**config.mk**
```make
export PLATFORM = ihp-sg13g2
export DESIGN_NAME = inst_axi_bridge
export DESIGN_NICKNAME = d
export VERILOG_FILES = /design/src/rtl/inst_axi_bridge.sv
export SDC_FILE = /design/constraint.sdc
export NUM_CORES = 1
export LEC_CHECK = 0
export BUFFER_PORTS_ARGS = -buffer_cell sg13g2_buf_2
export CORE_MARGIN = 25
export CORE_UTILIZATION = 30
export DETAILED_ROUTE_END_ITERATION = 8
export PLACE_DENSITY_LB_ADDON = 0.25
export SLEW_MARGIN = 20
export SYNTH_ARGS = -nofsm -noshare
export SYNTH_HDL_FRONTEND = slang
export SYNTH_SLANG_ARGS = --single-unit
```
**constraint.sdc**
```tcl
create_clock -name clk -period 1 [get_ports clk]
set_input_delay 0.2 -clock clk [delete_from_list [all_inputs] [get_ports clk]]
set_output_delay 0.2 -clock clk [all_outputs]
set_load 0.005 [all_outputs]
```
**src/rtl/inst_axi_bridge.sv**
```systemverilog
// Instruction-fetch to AXI4 read bridge: one 16-byte group per request, fetched
// as a 4-beat INCR burst of 32-bit words, with a single fetch in flight.
module inst_axi_bridge #(
    parameter logic [3:0] AXI_ID = 4'd0
) (
    input  logic         clk,
    input  logic         rst,
    input  logic         inst_req,
    input  logic [31:0]  inst_addr,
    output logic         inst_addr_ok,
    output logic         inst_data_ok,
    output logic [127:0] inst_rdata,
    output logic         inst_bus_err,
    output logic [3:0]   arid,
    output logic [31:0]  araddr,
    output logic [7:0]   arlen,
    output logic [2:0]   arsize,
    output logic [1:0]   arburst,
    output logic         arvalid,
    input  logic         arready,
    input  logic [31:0]  rdata,
    input  logic [1:0]   rresp,
    input  logic         rlast,
    input  logic         rvalid,
    output logic         rready
);
    localparam int NUM_WORDS = 4;

    typedef enum logic [1:0] {S_IDLE, S_AR, S_R, S_RESP} state_t;

    state_t                        state, state_nxt;
    logic                          accept, beat, last_beat;
    logic [1:0]                    cnt;
    logic                          err;
    logic [31:0]                   addr_q;
    logic [NUM_WORDS-1:0][31:0]    words;

    assign accept    = inst_req && (state == S_IDLE);
    assign beat      = (state == S_R) && rvalid;
    assign last_beat = beat && (rlast || cnt == 2'd3);

    always_ff @(posedge clk or negedge rst) begin
        if (!rst) state <= S_IDLE;
        else      state <= state_nxt;
    end

    always_comb begin
        state_nxt = state;
        case (state)
            S_IDLE: if (accept)    state_nxt = S_AR;
            S_AR:   if (arready)   state_nxt = S_R;
            S_R:    if (last_beat) state_nxt = S_RESP;
            S_RESP:                state_nxt = S_IDLE;
            default:               state_nxt = S_IDLE;
        endcase
    end

    // A short burst (rlast before the 4th beat) is reported as a bus error.
    always_ff @(posedge clk or negedge rst) begin
        if (!rst) begin
            addr_q <= 32'd0;
            cnt    <= 2'd0;
            err    <= 1'b0;
        end else if (accept) begin
            addr_q <= {inst_addr[31:4], 4'b0000};
            cnt    <= 2'd0;
            err    <= 1'b0;
        end else if (beat) begin
            cnt <= cnt + 2'd1;
            if (rresp != 2'b00 || (rlast && cnt != 2'd3))
                err <= 1'b1;
        end
    end

    // Words are only overwritten by beats, so the group holds after RESP.
    always_ff @(posedge clk or negedge rst) begin
        if (!rst)      words      <= '0;
        else if (beat) words[cnt] <= rdata;
    end

    assign inst_addr_ok = (state == S_IDLE);
    assign inst_data_ok = (state == S_RESP);
    assign inst_rdata   = words;
    assign inst_bus_err = err;

    assign arid    = AXI_ID;
    assign araddr  = addr_q;
    assign arlen   = 8'd3;
    assign arsize  = 3'd2;
    assign arburst = 2'b01;
    assign arvalid = (state == S_AR);
    assign rready  = (state == S_R);
endmodule

```
======== After elaboration in Yosys (flattened, before gate mapping) ========
Index checks and enable logic that the tools add are counted.
storage, ports and cells
  bits in registers ....................... 161
  input port bits ......................... 72
  output and inout bits ................... 182
  word-level logic and storage cells ...... 44
operators by class
  add/subtract/negate cells ............... 1
  magnitude comparators ................... 2
  equality and inequality tests ........... 8
  mux-type cells .......................... 12
  reductions and logical operators ........ 13
operators with widths
  kind                                                                count
  bitwise mux 128 bit                                                 1
  demux 32 bit (select 2 bit)                                         1
  two-way mux 32 bit                                                  1
  two-way mux 2 bit                                                   5
  case mux 2 bit (4 select lines)                                     1
  == test 2 bit (second input constant)                               3
  inequality test 2 x 1 -> 1 bit (second input constant)              3
  nonzero test 2 bit                                                  3
  logical AND 1 bit                                                   5
  less-than comparator 2 x 3 -> 1 bit (second input constant)         1
  two-way mux 1 bit                                                   3
  AND reduction 3 bit                                                 1
  adder 2 x 1 -> 2 bit (second input constant)                        1
  == test 2 x 1 -> 1 bit (second input constant)                      1
  greater-or-equal comparator 2 x 1 -> 1 bit (second input constant)  1
  logical NOT 2 bit                                                   1
  logical OR 1 bit                                                    2
  inequality test 2 bit (second input constant)                       1
  AND reduction 2 bit                                                 1

======== Depth between registers and ports, before layout ========
Gate-level depths: netlist (run 1).
  depth in word-level cells ............... 6
  gate-level depth with buffers ........... 5
  mapped depth without buffers ............ 3

======== Worst setup path before layout (run 1) ========
OpenSTA, ideal clock, no wires.
  path type ............................... register to register
  from .................................... register state[0]
  to ...................................... register words, in the netlist inst_rdata[100]
  setup time .............................. 0.122 ns
  data arrival time ....................... 0.927 ns
  data required time ...................... 0.878 ns
  path slack .............................. -0.049 ns
  cell stages (with the launch flop) ...... 6
  path buffers ............................ 2
  clock period less this slack ............ 1.049 ns
  cells stage by stage .................... dfrbpq_1 nand3b_1 buf_4 nor3_2 buf_8 mux2_1
between the ends
  longest elaborated chain between the ends .. 2
ends and longest elaborated chain
  item                           line  text
  start, declared                31    state_t state, state_nxt;
  start signal, assigned         44    else state <= state_nxt;
  == test 2 bit                  39    assign beat = (state == S_R) && rvalid;
  logical AND 1 bit              39
  end signal, assigned by index  78    else if (beat) words[cnt] <= rdata;
  end, declared                  36    logic [NUM_WORDS-1:0][31:0] words;
No other way between the ends.
A chain may end at the register's enable or synchronous reset.

======== Final worst setup path (run 1) ========
  from .................................... register state[1]
  to ...................................... output port rready
between the ends
  longest elaborated chain between the ends .. 1
ends and longest elaborated chain
  item           line  text
  == test 2 bit  92    assign rready = (state == S_R);
  end, declared  25    output logic rready
No other way between the ends.

==> results of run 1 <==
==> sequential cells by signal (all words and copies together) (netlist names) <==
name          flops
inst_rdata      128
cnt               2
inst_bus_err      1
state             2
araddr           28
==> metal layers <==
| layer | global-route usage | part of all wire | wire, µm | vias to the layer above |
|---|---|---|---|---|
| Metal5 | 0 | 0 | 0 | - |
| Metal4 | 0 | 0.00095 | 27 | 0 |
| Metal3 | 0.105 | 0.47 | 13300 | 4 |
| Metal2 | 0.144 | 0.53 | 15100 | 1904 |
| Metal1 | - | - | - | 2186 |
==> worst max path at each step <==
| stage | startpoint | to | cells after the start | slack (ns) |
|---|---|---|---|---|
| 4_1_cts | state[1]$_DFFE_PN0P_ | rready | 4 | -0.11 |
| 3_3_place_gp | rvalid | inst_rdata[80]$_DFFE_PN0P_ | 7 | -0.19 |
| 6_report | state[1]$_DFFE_PN0P_ | rready | 4 | -0.10 |
| 5_1_grt | state[1]$_DFFE_PN0P_ | rready | 4 | -0.16 |
| 2_1_floorplan | state[0]$_DFFE_PN0P_ | inst_rdata[100]$_DFFE_PN0P_ | 5 | -0.04 |
| 3_5_place_dp | rst | inst_rdata[36]$_DFFE_PN0P_ | 5 | -0.22 |
==> stage by stage <==
step	hold WS, ns	instances
2_1_floorplan	0.295	402
3_3_place_gp	0.307	670
3_5_place_dp	0.309	671
4_1_cts	0.000132	747
5_1_grt	0.00118	751
6_report	0.0258	751
==> area by class of cell <==
type | instances | area (µm²) | area share
flip-flops and latches | 161 | 7890 | 0.475
repair buffers | 335 | 3920 | 0.236
multi-input cells | 179 | 3110 | 0.187
clock buffers | 50 | 1510 | 0.0909
tie cells | 21 | 152 | 0.00917
inverters | 4 | 23.6 | 0.00142
clock inverters | 1 | 5.44 | 0.000328
==> synth_stat cells (all sizes together), types with 2 or more instances <==
cell	n
inv	4
buf	37
and2	2
mux2	156
nor2	3
nor2b	3
nor3	5
dfrbpq	161
o21ai	2
==> what timing repair did <==
item / in CTS / in global routing
gates cloned: 0 / 0
gates resized for setup: 27 / 29
hold buffers: 2 / 2
setup buffers: 24 / 6
pin swaps: 3 / 0
endpoints found under the hold margin: 2 / 2
setup endpoints to repair: 120 / 163
==> logic make-up (layout without fill, tap and decap cells) <==
group           Yosys count  in the layout  share of synthesized area
other cells               2             21                    0.00126
mux                     156            156                      0.247
xor+xnor                  1              1                    0.00126
compound gates            5              5                    0.00474
flops                   161            161                      0.687
buf+inv                  41            390                     0.0422
simple gates             17             17                     0.0164
==> report_power, final <==
part / internal [mW] / switching (mW)
sequential: 12.3 / 0.901
combinational: 3.42 / 1.93
clock: 4.75 / 2.13
total: 20.4 / 4.96
==> placed cells by master (no fill, tap or decap), types with 2 or more instances in the layout <==
master	count
buf_2	244
dfrbpq_1	159
mux2_1	154
buf_8	66
buf_1	41
buf_16	28
tielo	17
nor3_2	4
inv_1	4
tiehi	4
dlygate4sd3_1	4
nor2b_2	2
mux2_2	2
nor2_1	2
o21ai_1	2
buf_4	2
dfrbpq_2	2
==> summary.md, run 1 <==
| Metric | Value |
|---|---|
| Outcome | complete, but fails checks |
| Failing checks | fanout limit, setup timing |
| Fin area | about 17,000 µm² |
| Layout cell share with drive strength beyond 1 | 0.474 |
| Final hold vios | 0 |
| RSZ-0062 raised after global routing | yes |
| DRT antenna net count | 0 |
| Max Cap Viol | 0 |
| Initial antenna violation count | 0 |
| Crit-path cells | buf_8 -> nor2b_2 -> buf_2 -> buf_8 |
| DR WL/cell | between 30 and 40 µm |
| Final nets | 823 |
| RePlAce Congestion | 0.600 |
| Clock sinks | 161 |
| Core Util, Final | 0.442 |
| Pins over their fanout limit | 1 |
| Flop-to-flop setup slack | -0.07 ns |
| # Taps | 0 |
| Relative slew slack | 0.894 |
| Mapped Cells | 383 |
| CTS tree | built |
| Hold depth | 2 |
| Filler cells | between 2k and 2.5k |
| Area grow syn2layout | 44.8% |
| Port bufs | ~230 |
| Min-Delay Endpoint | araddr[10]$_DFFE_PN0P_ |
| Final wirelength | 28,500 µm |
| Worst setup slack after placement | -0.216 ns |
| Tot Pwr | approximately 25 mW |
| First-pass GRT wire length | slightly above 40,000 µm |
| Worst skew pair latency | ~0.37 ns |
| Worst path max stage delay | ~0.20 ns |
| Largest net degree at the start of global routing | 17 |
| Top cells by area, synth | dfrbpq_1 (69%), mux2_1 (24%), buf_8 (2.3%) |
| Worst EP required | around 0.80 ns |
| Worst vdd ir | 20,500 µV |
| Yosys cell types | 25 |
| Yosys warns | 1 |
| GRT overflow | 0 |
| Critical path endpoint category | output pin |
| H-Tree Depth | 5 |
| Worst slew pin tran | about 0.27 ns |
| Reg-to-reg endpoint | inst_rdata[96]$_DFFE_PN0P_ |
| Top_reg_cell synth | dfrbpq_1 |
| DRT iter0 DRCs | roughly 180 |
| Post-route DRC | 0 |
| Diode count | 0 |
| Number of global-route vias before repair | 4,808 |
| Most frequent cell on the critical path | buf_8 |
| Reg2reg path depth | 7 |
| Crit-path slowest cell | dfrbpq_2 |
| Clock-pin slew on the worst setup and hold paths | 0.03 ns |
| Count of pins over their slew limit | 0 |
| Worst Slack Setup Final | -0.102 ns |
| Min cycle time layout | ~1.1 ns |
| Initial Utilization | 0.306 |
| Sequential share of the synthesized area | 0.687 |
| Critical Path Start Type | register |
| CTS Buffer Depth | 3 |
| Dpl cell area | about 14,000 µm² |
| DR vias/cell | approximately 5.5 |
| Critical path fanouts, max | 3 |
| CP Buf/Inv Count | 3 |
| Post-synth top area cell | dfrbpq_1 |
| Hold path startpoint | inst_addr[10] |
| GRT Total Usage | 0.0614 |
| Detailed Routing Iterations Pass 1 | 4 |
| Synth top area share | 0.687 |
| Leakage | around 1500 nW |
| Die outline height | between 200 and 250 µm |
| Row count | 51 |
| Max frequency | between 0.9 and 1 GHz |
| WS Path Type | register to output pin |
| Period utilisation layout | 1.10 |
| Core ar. | ~38,000 µm² |
| Worst Hold Class | primary input to register |
| Mapped Area | 11,500 µm² |
| Via count | between 4k and 5k |
| CTS Buf Count | between 40 and 50 |
| Pwr dens | 1530 nW/µm² |
| IO Count | 254 |
| Die width | ~250 µm |
| Die area | a little over 60,000 µm² |
| Final setup violation count | 149 |
| Top Family by Delay on Critical Path | buffers and inverters |
| Hpwl dp | about 22,000 µm |
| Yosys reg bits | 161 |
| Crit Reg-Reg Startpoint | state[0]$_DFFE_PN0P_ |
| Skew final | between 0.005 and 0.006 ns |
| Avg Inst Size Synth | between 20 and 30 µm² |
| Setup TNS | -6.52 ns |
| CTS Root Cell | buf_8 |
| Crit path DAT | 0.90 ns |
Note: power is estimated with default switching activity, not from simulation.
==> run 2, diff against run 1 <==
- BUFFER_PORTS_ARGS: -buffer_cell sg13g2_buf_2 -> -buffer_cell sg13g2_buf_4
==> run 2 against run 1 <==
  * Maximum frequency is 0.57% higher
  * Core utilization is 4.5 points higher
  * Total power is 5.0% higher
  * Register-to-register slack worse by 0.03 ns
  * The flow still finishes with violations (fanout limit, setup timing)
  * Flip-flop and latch count stayed put
  * Setup slack better by 0.0062 ns
  * Non-clock buffer count is 25 higher
  * Critical endpoint is now inst_rdata[63]$_DFFE_PN0P_
  * Clock-buffer cell count is 1 lower
  * Clock power hardly changed
  * Critical path depth is 4 higher
  * Die area stayed put
  * Via count is 2.9% higher
==> summary.md, run 2 (same netlist as run 1, synthesis figures left out) <==
| Metric | Value |
|---|---|
| Crit-path slowest cell | dfrbpq_2 |
| Largest register FFs | 128 (unchanged) |
| Critical path endpoint category | register |
| Worst Hold Class | primary input to register |
| Max Cap Viol | 0 (unchanged) |
| Number of global-route vias before repair | 4,814 (+0.12%) |
| Initial Utilization | 0.306 (unchanged) |
| Clock sinks | 161 (unchanged) |
| RSZ-0062 raised after global routing | yes |
| Row count | 51 (unchanged) |
| CTS Buffer Depth | 3 (unchanged) |
| IO Count | 254 (unchanged) |
| Worst vdd ir | 15,500 µV (-24%) |
| Worst path max stage delay | 0.19 ns (about the same) |
| Hpwl dp | 22,300 µm (+0.70%) |
| Crit-path cells | buf_8 -> nor2b_2 -> buf_1 -> nand4_1 -> buf_1 -> buf_1 -> buf_1 -> mux2_1 |
| CTS tree | built |
| RePlAce Congestion | 0.572 (-4.6%) |
| H-Tree Depth | 5 (unchanged) |
| DR vias/cell | 5.43 (-0.33%) |
| GRT overflow | 0 (unchanged) |
| Layout cell share with drive strength beyond 1 | 0.445 (-0.0289) |
| Critical Path Start Type | register |
| Port bufs | 228 (unchanged) |
| Worst EP required | 1.27 ns (+0.47 ns) |
| Die area | 60,300 µm² (unchanged) |
| Most frequent cells in the layout | buf_4 (227), dfrbpq_1 (156), mux2_1 (154) |
| Failing checks | fanout limit, setup timing |
| DRT iter0 DRCs | 127 (-30%) |
| Period utilisation layout | 1.10 (-0.00624) |
| Uppermost layer routed | Metal4 |
| Metal4 WL | 55 µm (+100%) |
| Min cycle time layout | 1.10 ns (-0.00624 ns) |
| Largest net degree at the start of global routing | 17 (unchanged) |
| DR WL/cell | 37.5 µm (-1.2%) |
| Fin cells | 775 (+3.2%) |
| Skew final | 0.0230 ns (+0.0178 ns) |
| Most frequent cell on the critical path | buf_1 |
| Filler cells | 1,965 (-6.7%) |
| Crit path DAT | 1.36 ns (+0.46 ns) |
| Leakage | 1420 nW (-3.8%) |
| CTS Buf Count | 49 (unchanged) |
| Final hold vios | 0 (unchanged) |
| Count of pins over their slew limit | 0 (unchanged) |
| Area of the multi-input gates | 3100 µm² (-0.35%) |
| DRT antenna net count | 0 (unchanged) |
| Top Family by Delay on Critical Path | buffers and inverters |
| Clock-pin slew on the worst setup and hold paths | 0.03 ns (about the same) |
| Most common cell after layout, fill and taps aside | buf_4 |
| First-pass GRT wire length | 41,300 µm (+1.5%) |
| Final wirelength | 29,100 µm (+2.0%) |
| Outcome | complete, but fails checks |
| # Taps | 0 (unchanged) |
| Final nets | 848 (+3.0%) |
| Core ar. | 37,600 µm² (unchanged) |
| Die outline height | 246 µm (unchanged) |
| Post-route DRC | 0 (unchanged) |
| Setup TNS | -3.33 ns (+3.19 ns) |
| CP Buf/Inv Count | 5 (+2) |
| Placed cells | 664 (-1.0%) |
| Final setup violation count | 111 (-26%) |
| Pins over their fanout limit | 1 (unchanged) |
| DR WL Metal3 | 13,600 µm (+2.2%) |
| Area grow syn2layout | 59.4% |
| Initial antenna violation count | 0 (unchanged) |
| WS Path Type | register to register |
| Diode count | 0 (unchanged) |
| Relative slew slack | 0.903 (+0.00897) |
| Routed Metal2 length | 15,400 µm (+1.6%) |
| CTS Root Cell | buf_8 |
| Max frequency | 0.913 GHz (+0.57%) |
| Die width | 246 µm (unchanged) |
| Pwr dens | 1460 nW/µm² (-4.6%) |
| Seq. cell area | 7900 µm² (about the same) |
| Worst slew pin tran | 0.244 ns (-0.0225 ns) |
| Detailed Routing Iterations Pass 1 | 3 (-1) |
| GRT Total Usage | 0.0626 (+0.00124) |
| Critical path fanouts, max | 4 (+1) |
| Worst skew pair latency | 0.38 ns (about the same) |
| Via count | 4,211 (+2.9%) |
| Worst Slack Setup Final | -0.0955 ns (+0.00624 ns) |
==> run 2: cell count changes in the layout (fill, tap and decap cells not counted), moves of 3 or more <==
cell | previous run | this run
buf_2 | 244 | 11
buf_4 | 2 | 227
dlygate4sd3_1 | 4 | 40
buf_8 | 66 | 62
dfrbpq_1 | 159 | 156
dfrbpq_2 | 2 | 5
==> run 2: area by class of cell <==
| cell class | count | area share |
|---|---|---|
| clock buffers | 49 | 0.0822 |
| clock inverters | 1 | 0.000298 |
| inverters | 4 | 0.00129 |
| multi-input cells | 179 | 0.170 |
| flip-flops and latches | 161 | 0.432 |
| tie cells | 21 | 0.00833 |
| repair buffers | 360 | 0.307 |
==> run 2: routing by layer <==
layer	vias to the layer above	track usage
Metal3	8	0.107
Metal5	-	0
Metal2	1975	0.147
Metal4	0	0
Metal1	2228	-
==> run 2: path summary, 6_finish.rpt <==
path | slack (ns) | startpoint | cells after the start | to
max reg2reg | -0.1 | state[1]$_DFFE_PN0P_ | 8 | inst_rdata[63]$_DFFE_PN0P_
max | -0.1 | state[1]$_DFFE_PN0P_ | 8 | inst_rdata[63]$_DFFE_PN0P_
min in group asynchronous | 0.18 | rst | 2 | inst_rdata[65]$_DFFE_PN0P_
min reg2reg | 0.32 | inst_rdata[14]$_DFFE_PN0P_ | 1 | inst_rdata[14]$_DFFE_PN0P_
max in group asynchronous | 0.17 | rst | 5 | inst_rdata[34]$_DFFE_PN0P_
min | 0.03 | arready | 2 | state[1]$_DFFE_PN0P_
==> run 2: power breakdown <==
group / switching, mW / total [mW] / internal (mW)
Clock: 2.12 / 6.87 / 4.74
Combinational: 1.94 / 6.52 / 4.59
Sequential: 1.01 / 13.3 / 12.3
==> run 2: repair_timing <==
item | 4_1_cts | 5_1_grt
hold endpoints to repair | 18 | 81
setup endpoints to repair | 117 | 102
gates cloned | 0 | 0
resized for setup | 24 | 20
pin swaps | 3 | 4
setup buffers | 12 | 10
hold buffers | 18 | 22
==> run 2: stage by stage <==
step           instance area (µm²)  power [mW]  setup slack (ns)  utilization  hold WS, ns
2_1_floorplan                11600        15.1           -0.0417            -        0.295
3_3_place_gp                 15500        19.4            -0.189        0.411        0.308
3_5_place_dp                 15500        19.5            -0.243        0.412        0.311
4_1_cts                      17600        26.7            -0.117        0.470    0.0000587
5_1_grt                      18300        27.8            -0.126        0.487      0.00160
6_report                     18300        26.7           -0.0955        0.487       0.0314
==> run 3, diff against run 2 <==
- CORE_UTILIZATION: 30 -> 45
==> run 3 against run 2 <==
  * Global-route usage grew 2.1 points
  * The run still ends with fanout limit, setup timing unresolved
  * Highest routed layer unchanged
  * Flip-flop and latch count is the same
  * Final cell count shrank 1.3%
  * Register-to-register slack gained 0.02 ns
  * Setup slack lost 0.031 ns
==> summary.md, run 3 (same netlist as run 1, synthesis figures left out) <==
| Metric | Value |
|---|---|
| Outcome | complete, but fails checks |
| Failing checks | fanout limit, setup timing |
| First-pass GRT wire length | 40,500 µm (-1.9%) |
| Die area | 44,000 µm² (-27%) |
| Top Family by Delay on Critical Path | buffers and inverters |
| DRT iter0 DRCs | 174 (+37%) |
| Logic pwr share | 0.247 (+0.002) |
| # Taps | 0 (unchanged) |
| Clock sinks | 161 (unchanged) |
| Worst EP required | 0.80 ns (-0.47 ns) |
| Initial antenna violation count | 0 (unchanged) |
| Die width | 210 µm (-15%) |
| CP Buf/Inv Count | 3 (-2) |
| CTS Root Cell | buf_8 |
| Critical path endpoint category | output pin |
| Core ar. | 24,600 µm² (-34%) |
| Detailed Routing Iterations Pass 1 | 4 (+1) |
| Fin Hold WS | 0.0228 ns (-0.00852 ns) |
| RePlAce Congestion | 0.606 (+6.1%) |
| Crit-path slowest cell | dfrbpq_2 |
| Clock power frac | 0.255 (-0.003) |
| Layout cell share with drive strength beyond 1 | 0.477 (+0.0320) |
| IO Count | 254 (unchanged) |
| Worst vdd ir | 16,000 µV (+3.2%) |
| Crit path DAT | 0.93 ns (-0.43 ns) |
| Worst slew pin tran | 0.223 ns (-0.0204 ns) |
| Worst skew pair latency | 0.37 ns (about the same) |
| Pwr dens | 1460 nW/µm² (about the same) |
| Row count | 41 (-20%) |
| Count of pins over their slew limit | 0 (unchanged) |
| CTS tree | built |
| Relative slew slack | 0.911 (+0.00812) |
| Largest register FFs | 128 (unchanged) |
| Most frequent cell on the critical path | buf_8 |
| Tot Pwr | 26.7 mW (+0.13%) |
| Critical path fanouts, max | 4 (unchanged) |
| Largest net degree at the start of global routing | 17 (unchanged) |
| DRT antenna net count | 0 (unchanged) |
| Sw power | 5.06 mW (-0.22%) |
| Via count | 4,247 (+0.85%) |
| WS Path Type | register to output pin |
| Setup TNS | -5.77 ns (-2.44 ns) |
| DR WL/cell | 37.2 µm (-0.78%) |
| Worst Hold Class | primary input to register |
| Port bufs | 228 (unchanged) |
| H-Tree Depth | 5 (unchanged) |
| Pins over their fanout limit | 1 (unchanged) |
| CTS Buffer Depth | 3 (unchanged) |
| Area grow syn2layout | 59.6% |
| Sequential group share of total power | 0.498 (about the same) |
| Number of global-route vias before repair | 4,814 (unchanged) |
| Int Pwr | 21.6 mW (+0.21%) |
| Period utilisation layout | 1.13 (+0.0305) |
| Skew final | 0.00633 ns (-0.0167 ns) |
| Hpwl dp | 22,100 µm (-0.90%) |
| CTS Buf Count | 49 (unchanged) |
| Final hold vios | 0 (unchanged) |
| Initial Utilization | 0.466 (+0.161) |
| Leakage | 635 nW (-55%) |
| Clock-pin slew on the worst setup and hold paths | 0.03 ns (about the same) |
| DR vias/cell | 5.55 (+2.2%) |
| Max frequency | 0.888 GHz (-2.7%) |
| Die outline height | 210 µm (-15%) |
| Net Sw Frac | 0.189 (-0.000663) |
| Final wirelength | 28,500 µm (-2.1%) |
| RSZ-0062 raised after global routing | yes |
| Worst Slack Setup Final | -0.126 ns (-0.0305 ns) |
| Min cycle time layout | 1.13 ns (+0.0305 ns) |
| Post-route DRC | 0 (unchanged) |
| Most common cell after layout, fill and taps aside | buf_4 |
| Most frequent cells in the layout | buf_4 (231), dfrbpq_1 (159), mux2_1 (154) |
| Final nets | 838 (-1.2%) |
| Diode count | 0 (unchanged) |
| Final setup violation count | 105 (-5.4%) |
| GRT Total Usage | 0.0836 (+0.0210) |
| Worst path max stage delay | 0.19 ns (about the same) |
| Crit-path cells | buf_4 -> buf_8 -> nor2b_2 -> buf_8 |
| Critical Path Start Type | register |
| GRT overflow | 0 (unchanged) |
| Max Cap Viol | 0 (unchanged) |
[run 3: changes by cell type in the layout (fill, tap and decap cells not counted), moves of 2 or more]
cell / change
dfrbpq_2: -3
dfrbpq_1: +3
buf_16: -3
buf_4: +4
buf_2: +2
buf_8: +18
dlygate4sd3_1: -13
buf_1: -18
[run 3: layout make-up]
cell class,instances,area (µm²)
tie cells,21,152
clock inverters,1,5.44
repair buffers,350,5630
fillers,868,6310
clock buffers,49,1500
flip-flops and latches,161,7890
multi-input cells,179,3110
inverters,4,23.6
[run 3: power groups by stage]
| stage | logic [mW] | clock network (mW) | registers, mW |
|---|---|---|---|
| 2_1_floorplan | 2.01 | 0 | 13.1 |
| 3_3_place_gp | 6.03 | 0 | 13.3 |
| 3_5_place_dp | 6.15 | 0 | 13.3 |
| 4_1_cts | 6.42 | 6.90 | 13.3 |
| 5_1_grt | 7.08 | 7.19 | 13.5 |
| 6_report | 6.60 | 6.82 | 13.3 |
[run 3: what timing repair did]
| action | in CTS | in global routing |
|---|---|---|
| pin swaps | 3 | 4 |
| setup buffers | 19 | 3 |
| hold buffers | 0 | 27 |
| endpoints found under the setup margin | 98 | 132 |
| endpoints found under the hold margin | 0 | 47 |
| gates resized for setup | 36 | 29 |
[run 3: through the flow]
stage | util | worst slack [ns] | instance area, µm² | cells
after floorplan | - | -0.0417 | 11600 | 402
after global placement | 0.633 | -0.194 | 15600 | 666
after CTS | 0.716 | -0.113 | 17600 | 736
final | 0.744 | -0.126 | 18300 | 765
after global routing | 0.744 | -0.173 | 18300 | 765
after detailed placement | 0.634 | -0.202 | 15600 | 667
[run 3: path summary, 6_finish.rpt]
check / start / end / slack (ns) / cells past startpoint
min: inst_addr[15] / araddr[15]$_DFFE_PN0P_ / 0.02 / 2
max in group asynchronous: rst / inst_rdata[26]$_DFFE_PN0P_ / 0.04 / 6
min reg2reg: inst_rdata[42]$_DFFE_PN0P_ / inst_rdata[42]$_DFFE_PN0P_ / 0.32 / 1
min in group asynchronous: rst / inst_rdata[56]$_DFFE_PN0P_ / 0.41 / 2
max reg2reg: state[0]$_DFFE_PN0P_ / inst_rdata[35]$_DFFE_PN0P_ / -0.08 / 7
max: state[0]$_DFFE_PN0P_ / arvalid / -0.13 / 4
[run 3: routing by layer]
| layer | part of all wire | up-vias | GRT usage | routed length, µm |
|---|---|---|---|---|
| Metal4 | 0.0091 | 0 | 0.00206 | 259 |
| Metal2 | 0.52 | 2008 | 0.197 | 14900 |
| Metal5 | 0 | - | 0 | 0 |
| Metal1 | - | 2217 | - | - |
| Metal3 | 0.47 | 22 | 0.141 | 13300 |
[run 3: worst reg2reg max path, stage by stage, from the launching register on]
cell	delay (ns)
dfrbpq_2	0.18
nand3b_1	0.13
buf_8	0.11
buf_8	0.07
nor3_2	0.10
buf_8	0.13
buf_16	0.09
mux2_1	0.16
